The PDK used here is ASAP7 with modified .lib files: the timing, capacitance and power values were changed, while the .lef, .gds and wire RC files are unchanged. All results below are for the modified .lib, and differ from what the original PDK gives.

### src/rtl/nn_pkg.sv
// Shared constants, argmax FSM state type and the signed saturating add used by the bias path.
package nn_pkg;

   localparam int NN_NEURON_N = 10;
   localparam int NN_VAL_SIZE = 26;
   localparam int NN_IDX_W    = 4;

   typedef enum logic [1:0] {
      IDLE    = 2'd0,
      COLLECT = 2'd1,
      HOLD    = 2'd2
   } argmax_state_t;

   // One extra bit of headroom exposes overflow as a disagreement between the top two sum bits
   function automatic logic [NN_VAL_SIZE-1:0] sat_add(
      input logic [NN_VAL_SIZE-1:0] a,
      input logic [NN_VAL_SIZE-1:0] b
   );
      logic [NN_VAL_SIZE:0] sum;
      sum = {a[NN_VAL_SIZE-1], a} + {b[NN_VAL_SIZE-1], b};
      if (sum[NN_VAL_SIZE] != sum[NN_VAL_SIZE-1]) begin
         if (sum[NN_VAL_SIZE]) begin
            sat_add = {1'b1, {(NN_VAL_SIZE-1){1'b0}}};
         end else begin
            sat_add = {1'b0, {(NN_VAL_SIZE-1){1'b1}}};
         end
      end else begin
         sat_add = sum[NN_VAL_SIZE-1:0];
      end
   endfunction

endpackage

### src/rtl/sat_add_signed.sv
// Combinational signed adder that clamps to the representable two's-complement range.
module sat_add_signed
   import nn_pkg::*;
#(
   parameter int W = NN_VAL_SIZE
) (
   input  logic [W-1:0] i_a,
   input  logic [W-1:0] i_b,
   output logic [W-1:0] o_sum
);

   if (W == NN_VAL_SIZE) begin : g_pkg_width
      assign o_sum = sat_add(i_a, i_b);
   end else begin : g_any_width
      logic [W:0] w_sum;

      // Same overflow rule as the package helper, for non-default widths
      always_comb begin
         w_sum = {i_a[W-1], i_a} + {i_b[W-1], i_b};
         if (w_sum[W] != w_sum[W-1]) begin
            if (w_sum[W]) begin
               o_sum = {1'b1, {(W-1){1'b0}}};
            end else begin
               o_sum = {1'b0, {(W-1){1'b1}}};
            end
         end else begin
            o_sum = w_sum[W-1:0];
         end
      end
   end

endmodule

### src/rtl/neuron_argmax.sv
// Final classification stage: collects NEURON_N signed scores per frame and reports the argmax.
// Optional per-class bias table is enabled by defining NEURON_ARGMAX_BIAS_EN.
module neuron_argmax
   import nn_pkg::*;
#(
   parameter int NEURON_N = NN_NEURON_N,
   parameter int VAL_SIZE = NN_VAL_SIZE,
   parameter int IDX_W    = NN_IDX_W
) (
   input  logic                clk,
   input  logic                GlobalReset,
   input  logic                in_valid,
   output logic                in_ready,
   input  logic [VAL_SIZE-1:0] value,
   output logic                out_valid,
   input  logic                out_ready,
   output logic [IDX_W-1:0]    class_idx,
   output logic [VAL_SIZE-1:0] max_value,
   output logic                busy
`ifdef NEURON_ARGMAX_BIAS_EN
   ,
   input  logic                bias_we,
   input  logic [IDX_W-1:0]    bias_addr,
   input  logic [VAL_SIZE-1:0] bias_data
`endif
);

   argmax_state_t       r_state;
   logic [IDX_W-1:0]    r_count;
   logic [IDX_W-1:0]    r_run_idx;
   logic [IDX_W-1:0]    r_class_idx;
   logic [VAL_SIZE-1:0] r_run_max;
   logic [VAL_SIZE-1:0] r_max_value;
   logic                r_in_ready;
   logic                r_out_valid;
   logic                r_busy;

   logic [VAL_SIZE-1:0] w_score;
   logic                w_in_fire;
   logic                w_out_fire;
   logic                w_last;
   logic                w_take;

`ifdef NEURON_ARGMAX_BIAS_EN
   logic [VAL_SIZE-1:0] r_bias [NEURON_N];

   // Bias table write port; the score path reads the value held before this edge
   always_ff @(posedge clk) begin
      if (GlobalReset) begin
         for (int i = 0; i < NEURON_N; i++) begin
            r_bias[i] <= '0;
         end
      end else if (bias_we && (int'(bias_addr) < NEURON_N)) begin
         r_bias[bias_addr] <= bias_data;
      end
   end

   // r_count is 0 in IDLE, so it always names the class of the score on the bus
   sat_add_signed #(.W(VAL_SIZE)) u_bias_add (
      .i_a   (value),
      .i_b   (r_bias[r_count]),
      .o_sum (w_score)
   );
`else
   assign w_score = value;
`endif

   assign w_in_fire  = in_valid && r_in_ready;
   assign w_out_fire = r_out_valid && out_ready;
   assign w_last     = (r_count == IDX_W'(NEURON_N - 1));
   assign w_take     = $signed(w_score) > $signed(r_run_max);

   // Frame collection FSM; strict greater-than keeps the lowest index on ties
   always_ff @(posedge clk) begin
      if (GlobalReset) begin
         r_state     <= IDLE;
         r_count     <= '0;
         r_run_idx   <= '0;
         r_run_max   <= '0;
         r_class_idx <= '0;
         r_max_value <= '0;
         r_in_ready  <= 1'b1;
         r_out_valid <= 1'b0;
         r_busy      <= 1'b0;
      end else begin
         case (r_state)
            IDLE: begin
               if (w_in_fire) begin
                  r_run_max <= w_score;
                  r_run_idx <= '0;
                  r_count   <= IDX_W'(1);
                  r_busy    <= 1'b1;
                  r_state   <= COLLECT;
               end
            end
            COLLECT: begin
               if (w_in_fire) begin
                  if (w_last) begin
                     r_max_value <= w_take ? w_score : r_run_max;
                     r_class_idx <= w_take ? r_count : r_run_idx;
                     r_out_valid <= 1'b1;
                     r_in_ready  <= 1'b0;
                     r_busy      <= 1'b0;
                     r_count     <= '0;
                     r_state     <= HOLD;
                  end else begin
                     if (w_take) begin
                        r_run_max <= w_score;
                        r_run_idx <= r_count;
                     end
                     r_count <= r_count + IDX_W'(1);
                  end
               end
            end
            HOLD: begin
               if (w_out_fire) begin
                  r_out_valid <= 1'b0;
                  r_in_ready  <= 1'b1;
                  r_state     <= IDLE;
               end
            end
            default: begin
               r_state     <= IDLE;
               r_count     <= '0;
               r_in_ready  <= 1'b1;
               r_out_valid <= 1'b0;
               r_busy      <= 1'b0;
            end
         endcase
      end
   end

   assign in_ready  = r_in_ready;
   assign out_valid = r_out_valid;
   assign class_idx = r_class_idx;
   assign max_value = r_max_value;
   assign busy      = r_busy;

endmodule

### config.mk
export PLATFORM = asap7
export DESIGN_NAME = neuron_argmax
export DESIGN_NICKNAME = d
export VERILOG_FILES = /design/src/rtl/nn_pkg.sv /design/src/rtl/sat_add_signed.sv /design/src/rtl/neuron_argmax.sv
export SDC_FILE = /design/constraint.sdc
export NUM_CORES = 1
export LEC_CHECK = 0
export BUFFER_PORTS_ARGS = -buffer_cell BUFx2_ASAP7_75t_R
export CORE_UTILIZATION = 48
export CORNER = TC
export DETAILED_ROUTE_END_ITERATION = 10
export PLACE_DENSITY = 0.7
export SKIP_CTS_REPAIR_TIMING = 1
export SYNTH_ARGS = -nofsm -noshare
export SYNTH_HDL_FRONTEND = slang
export SYNTH_HIERARCHICAL = 1
export SYNTH_MINIMUM_KEEP_SIZE = 0
export SYNTH_SLANG_ARGS = --single-unit
export TC_NLDM_LIB_FILES = /design/modified/asap7sc7p5t_AO_RVT_TT_nldm_211120.lib /design/modified/asap7sc7p5t_INVBUF_RVT_TT_nldm_220122.lib /design/modified/asap7sc7p5t_OA_RVT_TT_nldm_211120.lib /design/modified/asap7sc7p5t_SIMPLE_RVT_TT_nldm_211120.lib /design/modified/asap7sc7p5t_SEQ_RVT_TT_nldm_220123.lib
### constraint.sdc
# times in ps, capacitances in fF
create_clock -name clk -period 851 [get_ports clk]
set_input_delay 85.1 -clock clk [delete_from_list [all_inputs] [get_ports clk]]
set_output_delay 85.1 -clock clk [all_outputs]
set_load 5 [all_outputs]
### asap7_excerpts/config.mk
# From asap7/config.mk (excerpt)
# The design's config.mk overrides what is set with ?=.
export DONT_USE_CELLS          = *x1p*_ASAP7* *xp*_ASAP7*
export DONT_USE_CELLS          += SDF* ICG*
export IO_PLACER_H             ?= M4
export IO_PLACER_V             ?= M5
export PLACE_DENSITY ?= 0.60
export MIN_ROUTING_LAYER       ?= M2
export MIN_CLK_ROUTING_LAYER   ?= M4
export MAX_ROUTING_LAYER       ?= M7
### asap7_excerpts/tech.lef
# From asap7/lef/asap7_tech_1x_201209.lef (excerpt)
LAYER M2
  TYPE ROUTING ;
  DIRECTION HORIZONTAL ;
  WIDTH 0.018 ;
  PITCH 0.045 0.036 ;
END M2
LAYER M3
  TYPE ROUTING ;
  DIRECTION VERTICAL ;
  PITCH 0.036 ;
  WIDTH 0.018 ;
END M3
LAYER M4
  TYPE ROUTING ;
  DIRECTION HORIZONTAL ;
  PITCH 0.048 ;
  WIDTH 0.024 ;
END M4
LAYER M5
  TYPE ROUTING ;
  DIRECTION VERTICAL ;
  PITCH 0.048 ;
  WIDTH 0.024 ;
END M5
LAYER M6
  TYPE ROUTING ;
  DIRECTION HORIZONTAL ;
  PITCH 0.064 ;
  WIDTH 0.032 ;
END M6
LAYER M7
  TYPE ROUTING ;
  DIRECTION VERTICAL ;
  PITCH 0.064 ;
  WIDTH 0.032 ;
  TYPE ROUTING ;
  DIRECTION VERTICAL ;
END M7
# From asap7/lef/asap7sc7p5t_28_R_1x_220121a.lef (excerpt)
SITE asap7sc7p5t
  CLASS CORE ;
  SIZE 0.054 BY 0.270 ;
END asap7sc7p5t
### asap7_excerpts/setRC.tcl
# From asap7/setRC.tcl (excerpt)
# Resistance in kohm and capacitance in fF, per um of wire. Final timing uses extracted values instead.
set_layer_rc -layer M2 -resistance 4.62311E-02 -capacitance 1.84542E-01
set_layer_rc -layer M3 -resistance 3.63251E-02 -capacitance 1.53955E-01
set_layer_rc -layer M4 -resistance 2.03083E-02 -capacitance 1.89434E-01
set_layer_rc -layer M5 -resistance 1.93005E-02 -capacitance 1.71593E-01
set_layer_rc -layer M6 -resistance 1.18619E-02 -capacitance 1.76146E-01
set_layer_rc -layer M7 -resistance 1.25311E-02 -capacitance 1.47030E-01
set_wire_rc -signal -resistance 3.23151E-02 -capacitance 1.73323E-01
set_wire_rc -clock -resistance 5.13971E-02 -capacitance 1.44549E-01
### asap7_excerpts/modified/cells.lib
/* modified .lib (not the original values) */
/* Excerpt of the modified library that the flow read. Cells: for some kinds of gate, the type with
   the most total area after synthesis (run 1). Some cells of the worst setup path after synthesis
   (run 1) are included. Delay tables are given for some arcs of that path, cut to the rows and
   columns near its slews and loads. Of an arc's conditions, only those that set its delay on the
   path are kept. Further tables are examples, with their first few index points only. All files
   have the units and conditions of the first. Everything else is left out. */
/* /design/modified/asap7sc7p5t_AO_RVT_TT_nldm_211120.lib (modified) */
library (asap7sc7p5t_AO_RVT_TT_nldm_211120) {
  delay_model : table_lookup;
  capacitive_load_unit (1,ff);
  leakage_power_unit : "1pW";
  time_unit : "1ps";
  voltage_unit : "1V";
  nom_voltage : 0.7;
  lu_table_template (delay_template_7x7_x1) {
    variable_1 : input_net_transition;
    variable_2 : total_output_net_capacitance;
  }
  cell (AO21x1_ASAP7_75t_R) {
    area : 0.08748;
    leakage_power () {
      value : 67.9465;
    }
    pin (Y) {
      direction : output;
      function : "(A1 * A2) + (B)";
    }
    pin (A1) {
      direction : input;
      capacitance : 0.422579;
    }
    pin (A2) {
      direction : input;
      capacitance : 0.433215;
    }
    pin (B) {
      direction : input;
      capacitance : 0.43376;
    }
  }
  cell (AO22x2_ASAP7_75t_R) {
    area : 0.1458;
    pin (Y) {
      direction : output;
      function : "(A1 * A2) + (B1 * B2)";
      timing () {
        related_pin : "A2";
        timing_sense : positive_unate;
        timing_type : combinational;
        when : "(A1 * !B1 * B2)";
        cell_fall (delay_template_7x7_x1) {
          index_1 ("5, 10");
          index_2 ("1.44, 2.88");
          values ( \
            "19.7167, 22.3783", \
            "20.7288, 23.3945" \
          );
        }
      }
    }
    pin (A1) {
      direction : input;
      capacitance : 0.387747;
    }
    pin (A2) {
      direction : input;
      capacitance : 0.424595;
    }
    pin (B1) {
      direction : input;
      capacitance : 0.415043;
    }
    pin (B2) {
      direction : input;
      capacitance : 0.444517;
    }
  }
}
/* /design/modified/asap7sc7p5t_INVBUF_RVT_TT_nldm_220122.lib (modified) */
library (asap7sc7p5t_INVBUF_RVT_TT_nldm_211120) {
  lu_table_template (delay_template_7x7_x1) {
    variable_1 : input_net_transition;
    variable_2 : total_output_net_capacitance;
  }
  power_lut_template (power_template_7x7_x1) {
    variable_1 : input_transition_time;
    variable_2 : total_output_net_capacitance;
  }
  cell (BUFx2_ASAP7_75t_R) {
    area : 0.0729;
    leakage_power () {
      value : 99.591;
    }
    pin (Y) {
      direction : output;
      function : "A";
      internal_power () {
        related_pin : "A";
        rise_power (power_template_7x7_x1) {
          index_1 ("5, 10, 20");
          index_2 ("1.44, 2.88");
          values ( \
            "0.205076, 0.214883", \
            "0.200775, 0.209767", \
            "0.191822, 0.197563" \
          );
        }
      }
    }
    pin (A) {
      direction : input;
      capacitance : 0.518251;
    }
  }
  cell (BUFx6f_ASAP7_75t_R) {
    area : 0.1458;
    pin (Y) {
      direction : output;
      function : "A";
      timing () {
        related_pin : "A";
        timing_sense : positive_unate;
        timing_type : combinational;
        cell_fall (delay_template_7x7_x1) {
          index_1 ("5, 10, 20");
          index_2 ("2.88, 5.76");
          values ( \
            "14.5873, 16.656", \
            "16.2709, 18.3413", \
            "19.5596, 21.6006" \
          );
        }
      }
    }
    pin (A) {
      direction : input;
      capacitance : 1.16678;
    }
  }
  cell (INVx1_ASAP7_75t_R) {
    area : 0.04374;
    leakage_power () {
      value : 32.23;
    }
    pin (Y) {
      direction : output;
      function : "!A";
      timing () {
        related_pin : "A";
        timing_sense : negative_unate;
        timing_type : combinational;
        cell_rise (delay_template_7x7_x1) {
          index_1 ("5, 10");
          index_2 ("0.72, 1.44");
          values ( \
            "7.52879, 10.727", \
            "9.4823, 12.6613" \
          );
        }
      }
    }
    pin (A) {
      direction : input;
      capacitance : 0.619928;
    }
  }
}
/* /design/modified/asap7sc7p5t_OA_RVT_TT_nldm_211120.lib (modified) */
library (asap7sc7p5t_OA_RVT_TT_nldm_211120) {
  lu_table_template (delay_template_7x7_x1) {
    variable_1 : input_net_transition;
    variable_2 : total_output_net_capacitance;
  }
  power_lut_template (power_template_7x7_x1) {
    variable_1 : input_transition_time;
    variable_2 : total_output_net_capacitance;
  }
  cell (OA211x2_ASAP7_75t_R) {
    area : 0.11664;
    leakage_power () {
      value : 72.8852;
    }
    pin (Y) {
      direction : output;
      function : "(A1 * B * C) + (A2 * B * C)";
      timing () {
        related_pin : "B";
        timing_sense : positive_unate;
        timing_type : combinational;
        when : "(A1 * A2 * C)";
        cell_fall (delay_template_7x7_x1) {
          index_1 ("10, 20");
          index_2 ("1.44, 2.88");
          values ( \
            "47.886, 53.1415", \
            "52.1765, 57.4067" \
          );
        }
      }
      internal_power () {
        related_pin : "C";
        when : "(!A1 * A2 * B)";
        rise_power (power_template_7x7_x1) {
          index_1 ("5, 10, 20");
          index_2 ("1.44, 2.88, 5.76");
          values ( \
            "0.228064, 0.235555, 0.245126", \
            "0.225675, 0.233335, 0.243564", \
            "0.223974, 0.231046, 0.24066" \
          );
        }
      }
    }
    pin (A1) {
      direction : input;
      capacitance : 0.458806;
    }
    pin (A2) {
      direction : input;
      capacitance : 0.485894;
    }
    pin (B) {
      direction : input;
      capacitance : 0.370183;
    }
    pin (C) {
      direction : input;
      capacitance : 0.380187;
    }
  }
}
/* /design/modified/asap7sc7p5t_SIMPLE_RVT_TT_nldm_211120.lib (modified) */
library (asap7sc7p5t_SIMPLE_RVT_TT_nldm_211120) {
  lu_table_template (delay_template_7x7_x1) {
    variable_1 : input_net_transition;
    variable_2 : total_output_net_capacitance;
  }
  cell (AND2x2_ASAP7_75t_R) {
    area : 0.08748;
    leakage_power () {
      value : 71.8973;
    }
    pin (Y) {
      direction : output;
      function : "(A * B)";
    }
    pin (A) {
      direction : input;
      capacitance : 0.347995;
    }
    pin (B) {
      direction : input;
      capacitance : 0.378952;
    }
  }
  cell (AND3x2_ASAP7_75t_R) {
    area : 0.10206;
    pin (Y) {
      direction : output;
      function : "(A * B * C)";
      timing () {
        related_pin : "B";
        timing_sense : positive_unate;
        timing_type : combinational;
        cell_fall (delay_template_7x7_x1) {
          index_1 ("20, 40");
          index_2 ("1.44, 2.88");
          values ( \
            "21.3089, 24.0759", \
            "27.1238, 29.9992" \
          );
        }
      }
    }
    pin (A) {
      direction : input;
      capacitance : 0.42513;
    }
    pin (B) {
      direction : input;
      capacitance : 0.39658;
    }
    pin (C) {
      direction : input;
      capacitance : 0.420562;
    }
  }
  cell (MAJx2_ASAP7_75t_R) {
    area : 0.13122;
    leakage_power () {
      value : 125.85;
    }
    pin (Y) {
      direction : output;
      function : "(A * B) + (A * C) + (B * C)";
      timing () {
        related_pin : "A";
        timing_sense : positive_unate;
        timing_type : combinational;
        cell_rise (delay_template_7x7_x1) {
          index_1 ("5, 10");
          index_2 ("1.44, 2.88, 5.76");
          values ( \
            "24.4233, 28.7571, 36.1156", \
            "26.0858, 30.411, 37.7692" \
          );
        }
      }
    }
    pin (A) {
      direction : input;
      capacitance : 0.537856;
    }
    pin (B) {
      direction : input;
      capacitance : 1.01494;
    }
    pin (C) {
      direction : input;
      capacitance : 0.863109;
    }
  }
  cell (NAND2x1_ASAP7_75t_R) {
    area : 0.08748;
    leakage_power () {
      value : 66.6019;
    }
    pin (Y) {
      direction : output;
      function : "(!A) + (!B)";
      timing () {
        related_pin : "A";
        timing_sense : negative_unate;
        timing_type : combinational;
        cell_rise (delay_template_7x7_x1) {
          index_1 ("5, 10, 20");
          index_2 ("0.72, 1.44, 2.88");
          values ( \
            "13.2827, 17.0769, 24.4772", \
            "15.4784, 19.3971, 26.7727", \
            "20.1609, 24.0058, 31.4728" \
          );
        }
      }
    }
    pin (A) {
      direction : input;
      capacitance : 0.683226;
    }
    pin (B) {
      direction : input;
      capacitance : 0.683328;
    }
  }
  cell (NOR2x1_ASAP7_75t_R) {
    area : 0.08748;
    leakage_power () {
      value : 54.1614;
    }
    pin (Y) {
      direction : output;
      function : "(!A * !B)";
      timing () {
        related_pin : "A";
        timing_sense : negative_unate;
        timing_type : combinational;
        cell_rise (delay_template_7x7_x1) {
          index_1 ("5, 10");
          index_2 ("0.72, 1.44, 2.88");
          values ( \
            "9.68598, 12.614, 18.3823", \
            "11.2552, 14.2064, 20.0046" \
          );
        }
      }
    }
    pin (A) {
      direction : input;
      capacitance : 0.931265;
    }
    pin (B) {
      direction : input;
      capacitance : 0.945977;
    }
  }
  cell (OR3x1_ASAP7_75t_R) {
    area : 0.08748;
    leakage_power () {
      value : 51.369;
    }
    pin (Y) {
      direction : output;
      function : "(A) + (B) + (C)";
    }
    pin (A) {
      direction : input;
      capacitance : 0.437717;
    }
    pin (B) {
      direction : input;
      capacitance : 0.409266;
    }
    pin (C) {
      direction : input;
      capacitance : 0.409478;
    }
  }
  cell (OR4x2_ASAP7_75t_R) {
    area : 0.11664;
    pin (Y) {
      direction : output;
      function : "(A) + (B) + (C) + (D)";
      timing () {
        related_pin : "B";
        timing_sense : positive_unate;
        timing_type : combinational;
        cell_fall (delay_template_7x7_x1) {
          index_1 ("10, 20");
          index_2 ("2.88, 5.76, 11.52");
          values ( \
            "35.6874, 41.0804, 49.8467", \
            "37.2529, 42.6608, 51.4272" \
          );
        }
      }
    }
    pin (A) {
      direction : input;
      capacitance : 0.439746;
    }
    pin (B) {
      direction : input;
      capacitance : 0.408167;
    }
    pin (C) {
      direction : input;
      capacitance : 0.40576;
    }
    pin (D) {
      direction : input;
      capacitance : 0.418646;
    }
  }
  cell (XOR2x2_ASAP7_75t_R) {
    area : 0.16038;
    leakage_power () {
      value : 83.7532;
    }
    pin (Y) {
      direction : output;
      function : "(A * !B) + (!A * B)";
      timing () {
        related_pin : "B";
        timing_sense : negative_unate;
        timing_type : combinational;
        when : "A";
        cell_fall (delay_template_7x7_x1) {
          index_1 ("5, 10");
          index_2 ("1.44, 2.88");
          values ( \
            "18.614, 20.7147", \
            "19.4243, 21.5202" \
          );
        }
      }
    }
    pin (A) {
      direction : input;
      capacitance : 0.598544;
    }
    pin (B) {
      direction : input;
      capacitance : 0.63182;
    }
  }
}
/* /design/modified/asap7sc7p5t_SEQ_RVT_TT_nldm_220123.lib (modified) */
library (asap7sc7p5t_SEQ_RVT_TT_nldm_220123) {
  lu_table_template (delay_template_7x7) {
    variable_1 : input_net_transition;
    variable_2 : total_output_net_capacitance;
  }
  power_lut_template (passive_power_template_7x1) {
    variable_1 : input_transition_time;
  }
  cell (DFFHQNx1_ASAP7_75t_R) {
    area : 0.2916;
    leakage_power () {
      value : 144.734;
    }
    pin (QN) {
      direction : output;
      function : "IQN";
      timing () {
        related_pin : "CLK";
        timing_sense : non_unate;
        timing_type : rising_edge;
        cell_rise (delay_template_7x7) {
          index_1 ("5, 10, 20");
          index_2 ("0.72, 1.44, 2.88");
          values ( \
            "36.1019, 39.854, 45.9651", \
            "37.4307, 41.1871, 47.2994", \
            "39.9396, 43.697, 49.8087" \
          );
        }
      }
    }
    pin (CLK) {
      direction : input;
      capacitance : 0.303831;
      internal_power () {
        when : "(!D * !QN)";
        fall_power (passive_power_template_7x1) {
          index_1 ("5, 10, 20");
          values ( \
            "0.602529, 0.598925, 0.592731" \
          );
        }
      }
    }
    pin (D) {
      direction : input;
      capacitance : 0.357646;
    }
    ff (IQN,IQNN) {
      clocked_on : "CLK";
      next_state : "!D";
    }
  }
}
Results with the modified .lib:
---- Cells and area after synthesis (run 1), for the excerpt's cell types ----
instances and area
  library cell                   count  total area (um^2)
  DFFHQNx1                       69     20.120
  OA211x2                        42     4.899
  BUFx2                          66     4.811
  XOR2x2                         21     3.368
  OR3x1                          33     2.887
  NAND2x1                        31     2.712
  NOR2x1                         28     2.449
  AO21x1                         27     2.362
  INVx1                          48     2.100
  BUFx6f                         12     1.750
  AO22x2                         10     1.458
  AND2x2                         12     1.050
  MAJx2                          5      0.656
  OR4x2                          1      0.117
  AND3x2                         1      0.102
  types not in the excerpt (17)  99     11.066
  total                          505    61.907

---- Slew, load and delay along the worst setup path after synthesis (run 1) ----
Ideal clock, no wire load.
launch
  path type ............................... in2reg
  arrival at the input port ............... 85.1 ps
arcs
  library cell  timing arc  transitions   slew at the input (ps)  fanout  output load (fF)  cell delay (ps)  arrival at the output (ps)
  XOR2x2        B -> Y      rise -> fall  0.0                     1       0.37              16.2             101.3
  OA211x2       C -> Y      fall -> fall  5.9                     2       0.79              46.1             147.5
  OA211x2       B -> Y      fall -> fall  17.4                    1       0.46              47.5             194.9
  OA211x2       A1 -> Y     fall -> fall  15.9                    1       0.41              40.9             235.8
  OR4x2         B -> Y      fall -> fall  15.7                    8       4.34              39.3             275.1
  AND3x2        B -> Y      fall -> fall  20.2                    2       1.78              22.0             297.2
  BUFx6f        A -> Y      fall -> fall  9.7                     10      5.38              18.0             315.1
  OA21x2        A2 -> Y     fall -> fall  9.9                     2       1.48              32.7             347.9
  BUFx6f        A -> Y      fall -> fall  14.9                    10      4.25              18.9             366.8
  AO22x2        A2 -> Y     fall -> fall  8.8                     1       1.17              20.0             386.7
  BUFx6f        A -> Y      fall -> fall  8.2                     1       0.36              13.8             400.6
at the end point
  data arrival time ....................... 400.6 ps
  data required time ...................... 847.4 ps
  setup slack ............................. 446.8 ps

Results with the modified .lib:
==> results of run 1 <==
report_power, final:
| group | switching [mW] | internal, mW |
|---|---|---|
| sequential | 0.00372 | 0.106 |
| combinational | 0.0150 | 0.0181 |
| clock | 0.0257 | 0.0312 |
synthesized netlist by cell type (all sizes together):
| master | n | area, um2 |
|---|---|---|
| OAI21 | 2 | 0.233 |
| AOI22 | 1 | 0.146 |
| MAJ | 5 | 0.656 |
| NAND2 | 32 | 2.86 |
| AND2 | 12 | 1.05 |
| OR2 | 8 | 0.700 |
| OA21 | 35 | 3.57 |
| AOI211 | 2 | 0.350 |
| NOR2 | 28 | 2.45 |
| AND5 | 3 | 0.350 |
| INV | 48 | 2.10 |
| AND4 | 4 | 0.408 |
| AO221 | 4 | 0.583 |
| AOI21 | 10 | 1.17 |
| OR3 | 33 | 2.89 |
| XOR2 | 21 | 3.37 |
| XNOR2 | 1 | 0.160 |
| AO22 | 26 | 3.56 |
| OA211 | 42 | 4.90 |
| AND3 | 8 | 0.714 |
| OR5 | 1 | 0.117 |
| DFFHQN | 69 | 20.1 |
| AO21 | 27 | 2.36 |
| BUF | 80 | 6.74 |
| OR4 | 2 | 0.219 |
| OA22 | 1 | 0.146 |
routing by layer:
metal	vias up	part of all wire, %	GRT usage [%]
M1	1680	-	-
M2	2259	42	18.8
M3	201	46	14.4
M4	47	7.5	2.53
M5	0	4.4	3.36
M6	0	0	0
M7	-	0	0
state kept, by name (all words and copies together) (netlist names):
register,flops
r_run_idx,4
in_ready,1
r_run_max,26
class_idx,4
max_value,26
busy,1
out_valid,1
r_state,2
r_count,4
critical path, delay by kind of cell, from the launching register on:
family | cells | cell delay, ps
compound gates | 4 | 166
xor+xnor | 1 | 22
flops | 1 | 50
simple gates | 3 | 154
cells by family (layout without fill, tap and decap cells):
| logic type | after synthesis | after routing | share of synthesized area [%] |
|---|---|---|---|
| AOI/OAI and AO/OA | 150 | 150 | 27.5 |
| xor gates and xnor gates | 22 | 22 | 5.70 |
| adders and majority gates | 5 | 5 | 1.06 |
| buffers and inverters | 128 | 128 | 14.3 |
| DFF | 69 | 69 | 32.5 |
| and+or+nand+nor | 131 | 131 | 19.0 |
area by class of cell:
class	count	area, um2
multi-input cells	308	33.0
inverters	48	2.10
clock buffers	15	1.37
repair buffers	64	4.69
well taps	82	2.39
fillers	634	61.3
flip-flops and latches	69	20.1
clock inverters	1	0.0583
path summary, 6_finish.rpt:
| check | start | end | slack, ps | cells after the start |
|---|---|---|---|---|
| worst max-delay path | r_run_max[4]$_SDFFE_PP0P_ | r_run_max[2]$_SDFFE_PP0P_ | 443 | 8 |
| worst min-delay path | out_valid$_SDFFE_PP0P_ | out_valid$_SDFFE_PP0P_ | 39 | 1 |
| worst min register to register | out_valid$_SDFFE_PP0P_ | out_valid$_SDFFE_PP0P_ | 39 | 1 |
| worst max register to register | r_run_max[4]$_SDFFE_PP0P_ | r_run_max[2]$_SDFFE_PP0P_ | 443 | 8 |
metrics by stage:
stage	utilization [%]	cell area [um2]	hold slack (ps)
floorplan	-	61.9	36.5
global placement	49.8	62.3	37.5
detailed placement	49.8	62.3	38.8
CTS	51.0	63.7	38.9
global route	51.0	63.7	40.7
finish	51.0	63.7	38.6
==> metrics.cfg, run 1 <==
[critical_path]
critPathLaunchType = flip-flop
cpPeakStageDelay_ps = 74
cpMostUsedCell = OA211x2
slowest_stage = NOR2x1
cp_cell_sequence = XOR2x2, OA211x2, OA211x2, OA211x2, OR4x2, AND3x2, NOR2x1, AO22x2
critical_path.endpoint_type = flip-flop
path_max_fanout = 22
arrival_ps = 452
worstPathRequired_ps = 895
crit_type = reg -> reg

[floorplan]
initial_core_util_pct = 49.6
die_x_um = 13.4
dieArea_um2 = 178
row_count = 41
io_pins = 63
fp.dieH_um = 13.4
coreArea_um2 = 125

[final_layout]
fin_nets = 530
area_growth_pct = 2.87
layout.cells.non_filler = 587
antennaDiodeCount = 0
final_cell_mix = DFFHQNx1, BUFx2, INVx1
drive_gt1_share_pct = 43.2
layout_commonest_cell = DFFHQNx1

[detailed_routing]
viasPerCell = 7.13
antenna_left = 0
drtIter0Drc = 122
num_vias = 4187
wl_per_cell_um = 1.92
drc_errors = 0
totalWireLength_um = 1130
m2Wirelength_um = 473
route.m4.wl_um = 85
first_pass_iters = 2
wl_m3_um = 520

[power_and_ir_drop]
ir_worst_vdd_mv = 1.53
power_mw = 0.199
p_per_area_mw_per_mm2 = 3130
p_leak_nw = 33.7

[run]
maxCapViolCount = 0

[yosys]
synthCells = 505
synth_nets = 535
synth_warnings = 32
syn_avg_cell_area_um2 = 0.123
synthesis.area_um2 = 61.9
ys_seq_area_share_pct = 32.5
synth-seq-cells = 69
ys_types = 32

[sta]
finalSetupTns_ps = 0
fin_crit_ps = 408
slew_viol_final = 0
rsz0062_at_grt = no
setup_slack_ps = 443
finClkSkew_ps = 3.73
post-route-period-util_pct = 47.9
maxSlewHeadroom_pct = 41.0
finalHoldViolCount = 0
setup_violations = 0
tightest_slew_ps = 189
fmax_mhz = 2450

[placement]
io_buffer_count = 62
dp_slack_ps = 388
dp.cells = 571
place.gp.congestion = 0.535
dp_hpwl_um = 760

[grt]
grt_start_max_net_pins = 48
grt_pass1_wl_um = 1820
grt_pass1_vias = 3880
grt_usage_pct = 7.91
overflow = 0

[clock_tree]
ctsRootBufferMaster = BUFx4
path_clk_slew_ps = 17
cts_tree = done
cts_num_sinks = 69
clock_path_buffers = 2
cts_buffers = 9
htreeDepth = 3
insertion_delay_ps = 55

[outcome]
status = complete, no violations

[hold_path]
worst_hold_path_type = reg -> reg

No activity file was read; power rests on OpenSTA's default activity.
==> inputs of run 2 (changes only) <==
Settings changed: PLACE_DENSITY 0.7 to 0.72.
Clock period 851 ps to 370 ps, I/O delays scaled along.
Results with the modified .lib:
==> run 2 against run 1 <==
Against the previous run: global-route usage rose by 0.081 points; clock skew is 0.28 ps lower; hold slack lost 35 ps; combinational power grew to 2.5 times the previous value; register-to-register slack worse by 430 ps; count of clock-buffer cells in the layout unchanged; power increased by 140%; clock power grew to 2.5 times the previous value; routed wire length is 3.2% higher; maximum frequency rose by 14%; non-clock buffer count is 12 higher; core utilization is 1.1 points higher; critical endpoint unchanged; highest routed layer unchanged.
==> metrics.cfg, run 2 (same netlist as run 1, synthesis figures left out) <==
[critical_path]
cpMostUsedCell = OA211x2
arrival_ps = 409
worstPathRequired_ps = 421
cp_cell_sequence = XOR2x2, OA211x2, OA211x2, OA211x2, OR4x2, AND3x2, OA21x2, AO22x2
cpPeakStageDelay_ps = 54
crit_type = reg -> reg
path_max_fanout = 11
slowest_stage = OA21x2
critPathLaunchType = flip-flop
critical_path.endpoint_type = flip-flop

[floorplan]
io_pins = 63
fp.dieH_um = 13.4
dieArea_um2 = 178
die_x_um = 13.4
row_count = 41
initial_core_util_pct = 49.6
coreArea_um2 = 125

[hold_path]
worst_hold_path_type = in -> reg

[outcome]
status = complete, no violations

[detailed_routing]
drtIter0Drc = 94
num_vias = 4378
first_pass_iters = 4
wl_per_cell_um = 1.94
antenna_left = 0
viasPerCell = 7.31
drc_errors = 0
totalWireLength_um = 1170

[power_and_ir_drop]
p_per_area_mw_per_mm2 = 7330
p_leak_nw = 35.3
power_mw = 0.477
ir_worst_vdd_mv = 3.78

[placement]
place.gp.congestion = 0.545
io_buffer_count = 62
place_area_um2 = 63.3
dp_hpwl_um = 798

[clock_tree]
cts_tree = done
htreeDepth = 3
insertion_delay_ps = 56
clock_path_buffers = 2
cts_num_sinks = 69
cts_buffers = 9
path_clk_slew_ps = 18
ctsRootBufferMaster = BUFx4

[final_layout]
layout_commonest_cell = DFFHQNx1
fin_nets = 542
postLayoutCoreUtil_pct = 52.1
post-route-cell-area_um2 = 65.1
final_cell_mix = DFFHQNx1, BUFx2, INVx1
antennaDiodeCount = 0
drive_gt1_share_pct = 44.5
area_growth_pct = 5.13

[grt]
grt_pass1_vias = 3958
grt_start_max_net_pins = 48
overflow = 0
grt_usage_pct = 7.99
grt_pass1_wl_um = 1860

[sta]
finalHoldViolCount = 0
slew_viol_final = 0
setup_violations = 0
fmax_mhz = 2790
maxSlewHeadroom_pct = 51.3
post-route-period-util_pct = 96.8
rsz0062_at_grt = no
fin_crit_ps = 358
tightest_slew_ps = 156
finalSetupTns_ps = 0
finClkSkew_ps = 3.45
whs_ps = 3.34

[run]
maxCapViolCount = 0

## run 2: cell types whose count changed in the layout (fill, tap and decap cells not counted)
cell	change
INVx2	-1
BUFx4f	+3
BUFx2	-1
BUFx6f	+4
INVx3	+1
BUFx3	+6
## run 2: routing by layer
layer  share of wire [%]  vias up  wire, um  track usage [%]
M5                   4.2        0        49             3.25
M4                   8.2       58        95             2.39
M7                     0        -         0                0
M1                     -     1704         -                -
M2                    39     2376       460             17.9
M6                     0        0         0                0
M3                    48      240       560             15.6
## run 2: path summary, 6_finish.rpt
kind                                           startpoint                         to  slack [ps]  cells past startpoint
worst min-delay path                             value[9]  r_run_max[9]$_SDFFE_PP0P_           3                      2
worst max register to register  r_run_max[4]$_SDFFE_PP0P_  r_run_max[2]$_SDFFE_PP0P_          12                      8
worst min register to register     out_valid$_SDFFE_PP0P_     out_valid$_SDFFE_PP0P_          39                      1
worst max-delay path            r_run_max[4]$_SDFFE_PP0P_  r_run_max[2]$_SDFFE_PP0P_          12                      8
## run 2: stage by stage
step	setup slack, ps	cells
after detailed placement	8.19	580
after floorplan	3.65	505
after global routing	6.86	599
after CTS	13.9	596
after global placement	12.3	580
final	11.7	599
## run 2: layout make-up
type                    instances  area [um2]
fillers                       639        59.9
clock buffers                  15        1.52
repair buffers                 76        5.93
well taps                      82        2.39
clock inverters                 1      0.0729
inverters                      48        2.10
flip-flops and latches         69        20.1
multi-input cells             308        33.0
## run 2: critical path: cells and delay by family, from the launching register on
kind / cells / cell delay [ps]
AOI/OAI and AO/OA: 5 / 215
and+or+nand+nor: 2 / 66
DFF: 1 / 50
xor gates and xnor gates: 1 / 22
## run 2: power by group
group | leakage [nW] | internal (mW) | switching (mW)
registers | 9.62 | 0.243 | 0.00861
logic | 24.3 | 0.0465 | 0.0365
clock network | 1.33 | 0.0816 | 0.0609
total | 35.3 | 0.371 | 0.106
==> inputs of run 3 (changes only) <==
Settings changed: PLACE_DENSITY 0.72 to unset, PLACE_DENSITY_LB_ADDON set to 0.08.
Results with the modified .lib:
==> run 3 against run 2 <==
Against the previous run: clock power down 21%; die area unchanged; routed wire length up 1.8%.
==> metrics.cfg, run 3 (same netlist as run 1, synthesis figures left out) <==
[final_layout]
final_cell_mix = DFFHQNx1, BUFx2, INVx1
antennaDiodeCount = 0
layout.cells.non_filler = 599
layout_commonest_cell = DFFHQNx1
drive_gt1_share_pct = 44.5
fin_nets = 547
post-route-cell-area_um2 = 64.9
area_growth_pct = 4.90
postLayoutCoreUtil_pct = 52.0

[placement]
dp_slack_ps = 2.42
dp_hpwl_um = 824
io_buffer_count = 62
dp.cells = 586
place.gp.congestion = 0.535
place_area_um2 = 63.7

[hold_path]
holdPathStages = 2
whs_endpoint = r_run_max[5]$_SDFFE_PP0P_
hold_start = value[5]
worst_hold_path_type = in -> reg

[detailed_routing]
viasPerCell = 7.22
antenna_left = 0
wl_per_cell_um = 1.98
drc_errors = 0
first_pass_iters = 4
num_vias = 4327
drtIter0Drc = 91
totalWireLength_um = 1190

[critical_path]
cp_cell_sequence = XOR2x2, OA211x2, OA211x2, OA211x2, OR4x2, AND3x2, BUFx3, OA211x2, AO21x1
cpPeakStageDelay_ps = 48
arrival_ps = 408
r2r_start = r_run_max[4]$_SDFFE_PP0P_
cpMostUsedCell = OA211x2
critical_path.endpoint_type = flip-flop
path_max_fanout = 11
r2r_end = r_run_max[23]$_SDFFE_PP0P_
ff2ff_setup_slack_ps = 13
slowest_stage = OA211x2
worstPathRequired_ps = 421
crit_type = reg -> reg
critPathLaunchType = flip-flop
r2r_cells = 9

[sta]
rsz0062_at_grt = no
setup_violations = 0
slew_viol_final = 0
fmax_mhz = 2800
setup_slack_ps = 12.6
finalHoldViolCount = 0
finClkSkew_ps = 2.40
finalSetupTns_ps = 0
fin_crit_ps = 357
maxSlewHeadroom_pct = 49.5
post-route-period-util_pct = 96.6
tightest_slew_ps = 162

[grt]
overflow = 0
grt_pass1_vias = 4018
grt_usage_pct = 8.19
grt_start_max_net_pins = 40
grt_pass1_wl_um = 1880

[clock_tree]
ctsRootBufferMaster = BUFx4
clock_path_buffers = 2
htreeDepth = 3
cts_tree = done
cts_buffers = 9
path_clk_slew_ps = 16
cts_num_sinks = 69
insertion_delay_ps = 54

[floorplan]
row_count = 41
coreArea_um2 = 125
io_pins = 63
die_x_um = 13.4
dieArea_um2 = 178
fp.dieH_um = 13.4
initial_core_util_pct = 49.6

[power_and_ir_drop]
p_leak_nw = 35.3
ir_worst_vdd_mv = 3.14
p_per_area_mw_per_mm2 = 6910

[outcome]
status = complete, no violations

[run]
maxCapViolCount = 0

run 3: cell count changes in the layout (fill, tap and decap cells not counted):
| cell | change |
|---|---|
| BUFx6f | -2 |
| BUFx2 | -3 |
| INVx3 | -1 |
| BUFx4f | -3 |
| BUFx3 | +9 |
run 3: layout make-up:
class,count,area [um2]
Clock buffer,11,1.08
Fill cell,664,60.0
Inverter,48,2.10
Multi-Input combinational cell,308,33.0
Sequential cell,69,20.1
Tap cell,82,2.39
Timing Repair Buffer,81,6.30
run 3: worst max path at each step:
stage                                    from                         end  slack [ps]
global placement                     value[3]  max_value[19]$_SDFFE_PP0P_           6
detailed placement                   value[3]  max_value[24]$_SDFFE_PP0P_           2
CTS                 r_run_max[4]$_SDFFE_PP0P_  r_run_max[23]$_SDFFE_PP0P_           7
finish              r_run_max[4]$_SDFFE_PP0P_  r_run_max[23]$_SDFFE_PP0P_          13
global route        r_run_max[4]$_SDFFE_PP0P_  r_run_max[23]$_SDFFE_PP0P_           5
floorplan           r_run_max[3]$_SDFFE_PP0P_   r_run_max[3]$_SDFFE_PP0P_           4
run 3: stage by stage:
| stage | power (mW) | hold slack [ps] |
|---|---|---|
| floorplan | 0.334 | 36.5 |
| global placement | 0.342 | 37.7 |
| detailed placement | 0.342 | 38.5 |
| finish | 0.449 | 4.28 |
| CTS | 0.451 | 2.29 |
| global route | 0.462 | 0.472 |
run 3: where the power goes:
group	switching [mW]	leakage [nW]	total [mW]	internal (mW)
clock network	0.0536	0.909	0.113	0.0590
logic	0.0372	24.8	0.0849	0.0477
registers	0.00803	9.62	0.251	0.243
total	0.0988	35.3	0.449	0.350
run 3: metal layers:
metal / wire (um) / share of wire [%] / track usage [%] / vias to the layer above
M1: - / - / - / 1709
M2: 510 / 43 / 19.4 / 2373
M3: 551 / 46 / 15.2 / 193
M4: 73 / 6.2 / 2.13 / 52
M5: 51 / 4.3 / 3.53 / 0
M6: 0 / 0 / 0 / 0
M7: 0 / 0 / 0 / -
run 3: worst max-delay path: cells and delay by family, from the launching register on:
family	cells	cell delay, ps
compound gates	5	196
xor+xnor	1	20
simple gates	2	66
flops	1	45
buf+inv	1	25
